--- config.mk ---
export PLATFORM = ihp-sg13g2
export DESIGN_NAME = alu_input_ctrl_flat
export DESIGN_NICKNAME = d
export VERILOG_FILES = /design/src/rtl/alu_input_ctrl_if.sv /design/src/rtl/alu_input_ctrl.sv /design/src/flat_wrapper.sv
export SDC_FILE = /design/constraint.sdc
export NUM_CORES = 1
export LEC_CHECK = 0
export BUFFER_PORTS_ARGS = -buffer_cell sg13g2_buf_4
export CAP_MARGIN = 20
export CELL_PAD_IN_SITES_DETAIL_PLACEMENT = 1
export CELL_PAD_IN_SITES_GLOBAL_PLACEMENT = 2
export CORE_MARGIN = 20
export CORE_UTILIZATION = 37
export CTS_CLUSTER_DIAMETER = 30
export DETAILED_ROUTE_END_ITERATION = 6
export PLACE_DENSITY = 0.82
export SYNTH_ARGS = -nofsm -noshare
export SYNTH_HDL_FRONTEND = slang
export SYNTH_SLANG_ARGS = --single-unit
--- constraint.sdc ---
create_clock -name clk -period 1.5 [get_ports clk]
set_input_delay 0.3 -clock clk [delete_from_list [all_inputs] [get_ports clk]]
set_output_delay 0.3 -clock clk [all_outputs]
set_load 0.005 [all_outputs]
--- src/rtl/alu_input_ctrl_if.sv ---
// alu_input_ctrl_if: switch/button inputs, ALU feedback and registered operand outputs of alu_input_ctrl
interface alu_input_ctrl_if #(parameter int N = 4);
  logic [N-1:0] sw;
  logic         btn_next;
  logic         btn_sum;
  logic         btn_subt;
  logic [N-1:0] alu_result;
  logic         alu_carry;
  logic [N-1:0] a;
  logic [N-1:0] b;
  logic [2:0]   op;
  logic         op_sum;
  logic         op_subt;
  logic [N-1:0] result_q;
  logic         carry_q;
  logic         valid;
  logic [2:0]   state;
  modport slave (
    input  sw, btn_next, btn_sum, btn_subt, alu_result, alu_carry,
    output a, b, op, op_sum, op_subt, result_q, carry_q, valid, state
  );
  modport master (
    output sw, btn_next, btn_sum, btn_subt, alu_result, alu_carry,
    input  a, b, op, op_sum, op_subt, result_q, carry_q, valid, state
  );
endinterface

--- src/rtl/alu_input_ctrl.sv ---
// alu_input_ctrl: button-driven operand/opcode entry FSM that feeds an ALU and captures its result.
// Optional debounce filtering is enabled by defining ALU_INPUT_CTRL_DEBOUNCE_EN.
module alu_input_ctrl #(
  parameter int N         = 4,
  parameter int DB_CYCLES = 16
) (
  input logic           clk,
  input logic           rst,
  alu_input_ctrl_if.slave bus
);
  localparam logic [2:0] LOAD_A  = 3'd0;
  localparam logic [2:0] LOAD_B  = 3'd1;
  localparam logic [2:0] LOAD_OP = 3'd2;
  localparam logic [2:0] EXEC    = 3'd3;
  localparam logic [2:0] SHOW    = 3'd4;
  logic [2:0]   raw, sync1, sync2, level, prev, armed, ev;
  logic [1:0]   fill;
  logic         ev_next, ev_sum, ev_subt;
  logic [2:0]   st;
  logic [N-1:0] a_q, b_q, res_q;
  logic [2:0]   op_q;
  logic         sum_q, subt_q, carry_q, valid_q;
  assign raw = {bus.btn_subt, bus.btn_sum, bus.btn_next};
  // a button is armed only once it has been seen released after reset, so a press held through reset is ignored
  always_ff @(posedge clk or posedge rst) begin
    if (rst) begin
      sync1 <= '1;
      sync2 <= '1;
      prev  <= '1;
      armed <= '0;
      fill  <= '0;
    end else begin
      sync1 <= raw;
      sync2 <= sync1;
      prev  <= level;
      fill  <= {fill[0], 1'b1};
      armed <= armed | ({3{fill[1]}} & sync2);
    end
  end
`ifdef ALU_INPUT_CTRL_DEBOUNCE_EN
  localparam int CW = $clog2(DB_CYCLES + 1);
  localparam logic [CW-1:0] DB_MAX = CW'(DB_CYCLES - 1);
  for (genvar i = 0; i < 3; i++) begin : g_db
    logic          d;
    logic [CW-1:0] cnt;
    always_ff @(posedge clk or posedge rst) begin
      if (rst) begin
        d   <= 1'b1;
        cnt <= '0;
      end else if (sync2[i] == d) begin
        cnt <= '0;
      end else if (cnt == DB_MAX) begin
        d   <= sync2[i];
        cnt <= '0;
      end else begin
        cnt <= cnt + 1'b1;
      end
    end
    assign level[i] = d;
  end
`else
  assign level = sync2;
`endif
  assign ev      = armed & prev & ~level;
  assign ev_next = ev == 3'b001;
  assign ev_sum  = ev == 3'b010;
  assign ev_subt = ev == 3'b100;
  always_ff @(posedge clk or posedge rst) begin
    if (rst) begin
      st      <= LOAD_A;
      a_q     <= '0;
      b_q     <= '0;
      op_q    <= '0;
      sum_q   <= 1'b0;
      subt_q  <= 1'b0;
      res_q   <= '0;
      carry_q <= 1'b0;
      valid_q <= 1'b0;
    end else begin
      case (st)
        LOAD_A: if (ev_next) begin
          a_q <= bus.sw;
          st  <= LOAD_B;
        end
        LOAD_B: if (ev_next) begin
          b_q <= bus.sw;
          st  <= LOAD_OP;
        end
        LOAD_OP: if (ev_next || ev_sum || ev_subt) begin
          op_q   <= ev_next ? bus.sw[2:0] : op_q;
          sum_q  <= ev_sum;
          subt_q <= ev_subt;
          st     <= EXEC;
        end
        EXEC: begin
          res_q   <= bus.alu_result;
          carry_q <= bus.alu_carry;
          valid_q <= 1'b1;
          st      <= SHOW;
        end
        SHOW: if (ev_next) begin
          valid_q <= 1'b0;
          st      <= LOAD_A;
        end
        default: st <= LOAD_A;
      endcase
    end
  end
  assign bus.a        = a_q;
  assign bus.b        = b_q;
  assign bus.op       = op_q;
  assign bus.op_sum   = sum_q;
  assign bus.op_subt  = subt_q;
  assign bus.result_q = res_q;
  assign bus.carry_q  = carry_q;
  assign bus.valid    = valid_q;
  assign bus.state    = st;
endmodule

--- src/flat_wrapper.sv ---
// flat-port wrapper written by rule: the top's interface ports become plain ports
module alu_input_ctrl_flat 
#(
  parameter int N         = 4,
  parameter int DB_CYCLES = 16
)
  (clk, rst, bus_sw, bus_btn_next, bus_btn_sum, bus_btn_subt, bus_alu_result, bus_alu_carry, bus_a, bus_b, bus_op, bus_op_sum, bus_op_subt, bus_result_q, bus_carry_q, bus_valid, bus_state);
  alu_input_ctrl_if #(.N(N)) bus_i ();
  input logic clk;
  input logic rst;
  input wire logic [$bits(bus_i.sw)-1:0] bus_sw;
  input wire logic [$bits(bus_i.btn_next)-1:0] bus_btn_next;
  input wire logic [$bits(bus_i.btn_sum)-1:0] bus_btn_sum;
  input wire logic [$bits(bus_i.btn_subt)-1:0] bus_btn_subt;
  input wire logic [$bits(bus_i.alu_result)-1:0] bus_alu_result;
  input wire logic [$bits(bus_i.alu_carry)-1:0] bus_alu_carry;
  output wire logic [$bits(bus_i.a)-1:0] bus_a;
  output wire logic [$bits(bus_i.b)-1:0] bus_b;
  output wire logic [$bits(bus_i.op)-1:0] bus_op;
  output wire logic [$bits(bus_i.op_sum)-1:0] bus_op_sum;
  output wire logic [$bits(bus_i.op_subt)-1:0] bus_op_subt;
  output wire logic [$bits(bus_i.result_q)-1:0] bus_result_q;
  output wire logic [$bits(bus_i.carry_q)-1:0] bus_carry_q;
  output wire logic [$bits(bus_i.valid)-1:0] bus_valid;
  output wire logic [$bits(bus_i.state)-1:0] bus_state;
  assign bus_i.sw = bus_sw;
  assign bus_i.btn_next = bus_btn_next;
  assign bus_i.btn_sum = bus_btn_sum;
  assign bus_i.btn_subt = bus_btn_subt;
  assign bus_i.alu_result = bus_alu_result;
  assign bus_i.alu_carry = bus_alu_carry;
  assign bus_a = bus_i.a;
  assign bus_b = bus_i.b;
  assign bus_op = bus_i.op;
  assign bus_op_sum = bus_i.op_sum;
  assign bus_op_subt = bus_i.op_subt;
  assign bus_result_q = bus_i.result_q;
  assign bus_carry_q = bus_i.carry_q;
  assign bus_valid = bus_i.valid;
  assign bus_state = bus_i.state;
  alu_input_ctrl #(.N(N), .DB_CYCLES(DB_CYCLES)) u_core (.clk(clk), .rst(rst), .bus(bus_i));
endmodule
==> impl_metrics.yaml, run 1 <==
clock_network:
  cts-root-buf: "buf_4"
  clock_sinks: 36
  post-cts-setup-buffers: 0
  cts_buffers: 9
  tritoncts: "built"
  cts_hold_buf: 0
  clock_latency_ps: 220
  cts_resized: 0
  clockBufferDepth: 2
  cts-htree-levels: 3
  clk_pin_slew_worst_paths_ps: 40
timing:
  max_freq_mhz: 836
  finalHoldViolCount: 0
  worst_pin_slew_ps: 282
  maxSlewHeadroom: 0.888
  slew_viol_final: 0
  skew_ps: 7.17
  setup_viol: 0
  period_needed_ps: 1200
  period_share: 0.798
  setup-tns-final_ps: 0
  drv_fanout: 0
  rsz0062_at_grt: "no"
  holdWs_ps: 196
power:
  vdd.ir_drop.worst_mv: 5.66
  power.switching_mw: 0.539
  leakage_nw: 220
  combPwrFrac: 0.226
  clkPwrFrac: 0.158
  p_seq_frac: 0.616
  intPower_mw: 2.25
  switching_share: 0.193
  power_density_nw_per_um2: 859
drt:
  wl_per_cell_microns: 27.0
  viasPerCell: 5.52
  drt_iter0_drc: 38
  ant_nets: 0
  dr_total_vias: 894
  drc: 0
  drt-pass1-iter-count: 4
  wirelength_microns: 4380
logic_synthesis:
  synth_area_sq_um: 2580
  syn_nets: 123
  ys_top_cells_by_area: "dfrbpq_1 68%, mux2_1 11%, o21ai_1 2.5%"
  syn_inst: 109
  yosysUniqueCellTypes: 18
  synth_top_area_frac: 0.683
  synth_top_area_cell: "dfrbpq_1"
  ys_seq_area_frac: 0.683
  syn_area_per_cell_sq_um: 23.7
  ys_ff_latch: 36
  yosys_warnings: 1
final_layout:
  most-common-layout-cells: "44 x buf_4, 36 x dfrbpq_1, 16 x mux2_1"
  syn_to_final_growth_pct: 25.9
  final_cells: 162
  layout_commonest_cell: "buf_4"
  drive_above_1_share: 0.284
  fin_nets: 174
  antenna_cells: 0
global_routing:
  overflow: 0
  grt_pass1_wl_microns: 6960
  grt_pass1_vias: 1022
  grt_max_degree: 9
  grt_usage: 0.0424
  antenna_found_initial: 0
floorplan:
  die-width_microns: 124
  core.rowCount: 21
  io_pins: 36
  nWellTaps: 0
  core-area_sq_um: 6590
  dieArea_sq_um: 15300
  die_h_microns: 124
  start_util: 0.392
setup_path:
  criticalPathCategory: "flop to flop"
  worstPathRequired_ps: 1600
  rr_startpoint: "u_core.prev[2]$_DFF_PP1_"
  r2r_end: "u_core.bus.a[2]$_DFFE_PP0P_"
  path_common_cell: "nand3b_1"
  worstPathCellList: "nand3b_1 -> nand3b_1 -> or4_1 -> mux2_1"
  crit_fanout: 8
  critPathMaxStageDelay_ps: 310
  arrival_ps: 1290
  critical_path.startpoint_type: "flop"
  startpoint: "u_core.prev[2]$_DFF_PP1_"
  crit_end: "u_core.bus.a[2]$_DFFE_PP0P_"
  reg2reg_slack_ps: 300
  r2r_cells: 4
  slowest_stage: "or4_1"
  endpoint_kind: "flop"
placement:
  numPlacedInstances: 149
  place_hpwl_microns: 3590
  portBuffers: 35
  place_congestion: 0.526
flow_run:
  maxCapViolCount: 0
outcome:
  status: "finished, final reports clean"
min_path:
  min_path_type: "flop to flop"
how the worst min path moves through the flow:
stage                               from  slack (ps)                        end  cells after the start
2_1_floorplan   u_core.fill[0]$_DFF_PP0_         180   u_core.fill[1]$_DFF_PP0_                      0
3_3_place_gp   u_core.sync1[2]$_DFF_PP1_         180  u_core.level[2]$_DFF_PP1_                      0
3_5_place_dp    u_core.fill[0]$_DFF_PP0_         190   u_core.fill[1]$_DFF_PP0_                      0
4_1_cts         u_core.fill[0]$_DFF_PP0_         200   u_core.fill[1]$_DFF_PP0_                      0
5_1_grt                     bus_btn_subt         180  u_core.sync1[2]$_DFF_PP1_                      2
6_report        u_core.fill[0]$_DFF_PP0_         200   u_core.fill[1]$_DFF_PP0_                      0
cells in the mapped netlist (all sizes together):
cell / n
a21oi: 2
nand2: 6
buf: 4
nand3: 5
nor2: 5
xor2: 1
nor2b: 3
or3: 1
a21o: 3
inv: 10
o21ai: 7
mux2: 16
nand3b: 4
tiehi: 1
or4: 1
nand2b: 4
dfrbpq: 36
critical path: cells and delay by family, from the launching register on:
kind             cells  cell delay [ps]
and+or+nand+nor      3              740
DFF                  1              170
muxes                1              170
kinds of logic (layout without fill, tap and decap cells):
kind of cell,after synthesis,in the layout,synth area share
mux,16,16,0.112
compound gates,12,12,0.0464
flops,36,36,0.683
buf+inv,14,67,0.0436
xor+xnor,1,1,0.00562
other cells,1,1,0.00281
simple gates,29,29,0.106
registers in the layout, indices dropped and copies added (netlist names), 2 cells and up:
name and cells:
u_core.bus.op 3, u_core.armed 3, u_core.bus.state 3, u_core.bus.a 4, u_core.sync1 3, u_core.fill 2
u_core.bus.b 4, u_core.level 3, u_core.prev 3, u_core.bus.result_q 4
metrics by stage:
step	power (mW)	util	instance area [sq um]	setup WS, ps
after CTS	2.83	0.493	3250	301
after floorplan	1.97	-	2580	367
final	2.79	0.493	3250	303
after global routing	2.92	0.493	3250	207
after global placement	2.36	0.470	3100	365
after detailed placement	2.39	0.470	3100	316
area by class of cell:
type,count,area (sq um)
Multi-Input combinational cell,58,699
Timing Repair Buffer,44,573
Tie cell,1,7.26
Clock inverter,4,21.8
Fill cell,408,3340
Inverter,10,54.4
Clock buffer,9,131
Sequential cell,36,1760
power by group through the flow:
stage	Sequential, mW	Clock (mW)	Combinational, mW
6_report	1.72	0.442	0.631
5_1_grt	1.74	0.491	0.693
4_1_cts	1.73	0.454	0.649
3_5_place_dp	1.74	0	0.643
3_3_place_gp	1.73	0	0.624
2_1_floorplan	1.72	0	0.251
metal layers:
metal / wire length (microns) / part of all wire / global-route usage / vias up
Metal1: - / - / - / 500
Metal2: 2630 / 0.60 / 0.116 / 392
Metal3: 1740 / 0.40 / 0.0609 / 2
Metal4: 5 / 0.0011 / 0 / 0
Metal5: 0 / 0 / 0 / -
No activity file was read; power rests on OpenSTA's default activity.
==> inputs of run 2 (changes only) <==
--- a/config.mk
+++ b/config.mk
@@ -10,10 +10,10 @@
 export CELL_PAD_IN_SITES_DETAIL_PLACEMENT = 1
 export CELL_PAD_IN_SITES_GLOBAL_PLACEMENT = 2
 export CORE_MARGIN = 20
-export CORE_UTILIZATION = 37
+export CORE_UTILIZATION = 33
 export CTS_CLUSTER_DIAMETER = 30
 export DETAILED_ROUTE_END_ITERATION = 6
-export PLACE_DENSITY = 0.82
+export PLACE_DENSITY = 0.77
 export SYNTH_ARGS = -nofsm -noshare
 export SYNTH_HDL_FRONTEND = slang
 export SYNTH_SLANG_ARGS = --single-unit
==> constraint.sdc (replaced) <==
create_clock -name clk -period 1.08 [get_ports clk]
set_input_delay 0.216 -clock clk [delete_from_list [all_inputs] [get_ports clk]]
set_output_delay 0.216 -clock clk [all_outputs]
set_load 0.005 [all_outputs]
==> impl_metrics.yaml, run 2 (synthesized netlist as in run 1, its figures left out) <==
min_path:
  min_path_type: "input port to flop"
power:
  leakage_nw: 255
  power_density_nw_per_um2: 1160
  p_total_mw: 3.92
  vdd.ir_drop.worst_mv: 7.08
setup_path:
  crit_fanout: 4
  worstPathCellList: "nand3b_1 -> nand3b_1 -> or4_1 -> buf_4 -> mux2_1"
  endpoint_kind: "flop"
  critPathMaxStageDelay_ps: 240
  critical_path.startpoint_type: "flop"
  arrival_ps: 1150
  slowest_stage: "or4_1"
  path_common_cell: "nand3b_1"
  criticalPathCategory: "flop to flop"
  worstPathRequired_ps: 1180
placement:
  portBuffers: 35
  place_ws_ps: 47.3
  place_hpwl_microns: 3600
  place_congestion: 0.508
timing:
  maxSlewHeadroom: 0.910
  max_freq_mhz: 958
  drv_fanout: 0
  rsz0062_at_grt: "yes"
  slew_viol_final: 0
  skew_ps: 5.18
  period_share: 0.967
  setup_viol: 0
  timing.final.ws_setup_ps: 35.6
  setup-tns-final_ps: 0
  worst_pin_slew_ps: 227
  period_needed_ps: 1040
  finalHoldViolCount: 0
floorplan:
  core.rowCount: 22
  die_h_microns: 128
  start_util: 0.353
  die-width_microns: 128
  core-area_sq_um: 7300
  nWellTaps: 0
  io_pins: 36
  dieArea_sq_um: 16500
clock_network:
  clock_latency_ps: 220
  tritoncts: "built"
  cts_hold_buf: 0
  cts-root-buf: "buf_4"
  cts_buffers: 9
  clockBufferDepth: 2
  clock_sinks: 36
  cts-htree-levels: 3
  clk_pin_slew_worst_paths_ps: 40
global_routing:
  grt_max_degree: 9
  overflow: 0
  antenna_found_initial: 0
  grt_pass1_wl_microns: 7090
  grt_pass1_vias: 1079
  grt_usage: 0.0427
final_layout:
  layout_commonest_cell: "buf_4"
  drive_above_1_share: 0.306
  antenna_cells: 0
  most-common-layout-cells: "45 x buf_4, 35 x dfrbpq_1, 16 x mux2_1"
  fin_nets: 185
  syn_to_final_growth_pct: 30.3
  nFillCells: 475
drt:
  ant_nets: 0
  viasPerCell: 5.54
  drc: 0
  drt-pass1-iter-count: 4
  wl_per_cell_microns: 26.6
  wirelength_microns: 4610
  dr_total_vias: 958
  drt_iter0_drc: 39
outcome:
  status: "finished, final reports clean"
flow_run:
  maxCapViolCount: 0
run 2: cell types whose count changed in the layout (fill, tap and decap cells not counted):
| cell | before | now |
|---|---|---|
| buf_1 | 9 | 15 |
| buf_2 | 0 | 3 |
| buf_4 | 44 | 45 |
| buf_8 | 0 | 1 |
| dfrbpq_1 | 36 | 35 |
| dfrbpq_2 | 0 | 1 |
| nor2b_1 | 3 | 2 |
| nor2b_2 | 0 | 1 |
run 2: repair_timing:
item,in CTS,in global routing
resized for setup,0,3
setup buffers,0,4
setup endpoints to repair,0,8
run 2: routing by layer:
metal,wire [microns],vias up,share of wire,track usage
Metal5,0,-,0,0
Metal4,26,0,0.0056,0
Metal3,2060,4,0.45,0.0686
Metal2,2520,434,0.55,0.107
Metal1,-,520,-,-
run 2: worst max-delay path, delay by kind of cell (launching register included):
kind	cells	cell delay [ps]
simple gates	3	500
mux	1	140
buf+inv	1	100
flops	1	190
run 2: area by class of cell:
type | count | area [sq um] | area share
clock buffer | 9 | 131 | 0.0388
inverter | 10 | 54.4 | 0.0162
clock inverter | 4 | 21.8 | 0.00647
multi-input combinational | 58 | 702 | 0.209
sequential | 36 | 1770 | 0.525
tie | 1 | 7.26 | 0.00216
timing repair buffer | 55 | 682 | 0.203
run 2: report_power, final:
part / internal (mW) / switching (mW)
Combinational: 0.596 / 0.307
Clock: 0.316 / 0.299
Sequential: 2.24 / 0.153
Total: 3.16 / 0.759
run 2: metrics by stage:
stage	std cells	cell area [sq um]	util	hold slack, ps
after floorplan	109	2580	-	184
after global placement	156	3170	0.434	184
after detailed placement	156	3170	0.434	185
after CTS	169	3320	0.455	99.9
after global routing	173	3360	0.461	87.2
final	173	3360	0.461	109
run 2: worst paths after layout:
kind | start | to | slack, ps | depth (start not counted)
hold reg to reg | u_core.sync1[0]$_DFF_PP1_ | u_core.level[0]$_DFF_PP1_ | 200 | 0
max in group asynchronous | rst | u_core.bus.a[0]$_DFFE_PP0P_ | 500 | 4
setup reg to reg | u_core.level[0]$_DFF_PP1_ | u_core.bus.a[2]$_DFFE_PP0P_ | 40 | 5
setup / recovery | u_core.level[0]$_DFF_PP1_ | u_core.bus.a[2]$_DFFE_PP0P_ | 40 | 5
hold / removal | bus_btn_next | u_core.sync1[0]$_DFF_PP1_ | 110 | 2
min in group asynchronous | rst | u_core.fill[0]$_DFF_PP0_ | 290 | 2
==> inputs of run 3 (changes only) <==
--- a/config.mk
+++ b/config.mk
@@ -7,13 +7,11 @@
 export LEC_CHECK = 0
 export BUFFER_PORTS_ARGS = -buffer_cell sg13g2_buf_4
 export CAP_MARGIN = 20
-export CELL_PAD_IN_SITES_DETAIL_PLACEMENT = 1
-export CELL_PAD_IN_SITES_GLOBAL_PLACEMENT = 2
 export CORE_MARGIN = 20
-export CORE_UTILIZATION = 33
+export CORE_UTILIZATION = 47
 export CTS_CLUSTER_DIAMETER = 30
 export DETAILED_ROUTE_END_ITERATION = 6
-export PLACE_DENSITY = 0.77
+export PLACE_DENSITY = 0.78
 export SYNTH_ARGS = -nofsm -noshare
 export SYNTH_HDL_FRONTEND = slang
 export SYNTH_SLANG_ARGS = --single-unit
==> impl_metrics.yaml, run 3 (synthesized netlist as in run 1, its figures left out) <==
placement:
  place_hpwl_microns: 3490
  place_congestion: 0.527
  portBuffers: 35
  numPlacedInstances: 156
timing:
  setup_viol: 0
  worst_pin_slew_ps: 198
  holdWs_ps: 118
  period_share: 0.983
  max_freq_mhz: 942
  maxSlewHeadroom: 0.921
  period_needed_ps: 1060
  rsz0062_at_grt: "yes"
  slew_viol_final: 0
  finalHoldViolCount: 0
  drv_fanout: 0
  skew_ps: 3.33
setup_path:
  endpoint_kind: "flop"
  slowest_stage: "or4_1"
  path_common_cell: "nand3b_1"
  worstPathCellList: "nand3b_1 -> nand3b_1 -> or4_1 -> mux2_1"
  reg2reg_slack_ps: 20
  crit_fanout: 4
  critPathMaxStageDelay_ps: 310
  arrival_ps: 1160
  criticalPathCategory: "flop to flop"
  worstPathRequired_ps: 1180
  critical_path.startpoint_type: "flop"
final_layout:
  layout_commonest_cell: "buf_4"
  nFillCells: 238
  fin_nets: 184
  seqCellArea_sq_um: 1770
  syn_to_final_growth_pct: 29.4
  final_cells: 172
  drive_above_1_share: 0.279
  multiInputGateArea_sq_um: 699
  antenna_cells: 0
  most-common-layout-cells: "44 x buf_4, 35 x dfrbpq_1, 18 x buf_1"
clock_network:
  clk_pin_slew_worst_paths_ps: 40
  clockBufferDepth: 2
  cts-htree-levels: 3
  clock_sinks: 36
  clock_latency_ps: 210
  cts-root-buf: "buf_4"
  tritoncts: "built"
  cts_buffers: 9
power:
  leakage_nw: 130
  power_density_nw_per_um2: 1170
  p_total_mw: 3.90
  vdd.ir_drop.worst_mv: 7.38
outcome:
  status: "finished, final reports clean"
floorplan:
  die_h_microns: 114
  core.rowCount: 18
  nWellTaps: 0
  io_pins: 36
  core-area_sq_um: 5030
  dieArea_sq_um: 13000
  die-width_microns: 114
  start_util: 0.513
drt:
  drt_iter0_drc: 70
  dr_total_vias: 946
  wirelength_microns: 4410
  ant_nets: 0
  drc: 0
  viasPerCell: 5.50
  wl_per_cell_microns: 25.6
  drt-pass1-iter-count: 4
global_routing:
  grt_pass1_wl_microns: 6730
  overflow: 0
  grt_max_degree: 9
  grt_pass1_vias: 1019
  grt_usage: 0.0500
  antenna_found_initial: 0
min_path:
  min_path_type: "input port to flop"
flow_run:
  maxCapViolCount: 0
[run 3: stage by stage]
| stage | cell area, sq um | utilization | setup WS, ps | TNS, ps |
|---|---|---|---|---|
| 2_1_floorplan | 2580 | - | 30.9 | 0 |
| 3_3_place_gp | 3150 | 0.626 | 106 | 0 |
| 3_5_place_dp | 3150 | 0.626 | 57.7 | 0 |
| 4_1_cts | 3300 | 0.656 | 42.7 | 0 |
| 5_1_grt | 3340 | 0.664 | -59.4 | -191 |
| 6_report | 3340 | 0.664 | 18.5 | 0 |
[run 3: power breakdown]
part / switching (mW) / internal, mW
Sequential: 0.166 / 2.24
Clock: 0.291 / 0.316
Combinational: 0.294 / 0.586
Total: 0.751 / 3.15
[run 3: path summary, 6_finish.rpt]
path                                            from                              to  cells after the start
max reg2reg                u_core.level[0]$_DFF_PP1_     u_core.bus.a[0]$_DFFE_PP0P_                      4
min in group asynchronous                        rst       u_core.sync1[1]$_DFF_PP1_                      2
min                                     bus_btn_subt       u_core.sync1[2]$_DFF_PP1_                      2
max in group asynchronous                        rst  u_core.bus.carry_q$_DFFE_PP0P_                      3
min reg2reg                u_core.sync1[0]$_DFF_PP1_       u_core.level[0]$_DFF_PP1_                      0
max                        u_core.level[0]$_DFF_PP1_     u_core.bus.a[0]$_DFFE_PP0P_                      4
[run 3: worst max-delay path, delay by kind of cell, from the launching register on]
kind,cells,cell delay (ps)
muxes,1,170
DFF,1,190
and+or+nand+nor,3,590
[run 3: what timing repair did]
| item | CTS | global route |
|---|---|---|
| endpoints found under the setup margin | 0 | 9 |
| resized for setup | 0 | 3 |
| hold buffers | 0 | 0 |
| setup buffers | 0 | 3 |
[run 3: final cells by class]
type | instances | share of cell area
inverter | 10 | 0.0163
tie | 1 | 0.00217
timing repair buffer | 54 | 0.198
clock buffer | 9 | 0.0391
multi-input combinational | 58 | 0.209
clock inverter | 4 | 0.00652
sequential | 36 | 0.529
[run 3: metal layers]
layer / GRT usage / wire length [microns]
Metal5: 0 / 0
Metal4: 0 / 82
Metal3: 0.0679 / 1740
Metal2: 0.142 / 2580
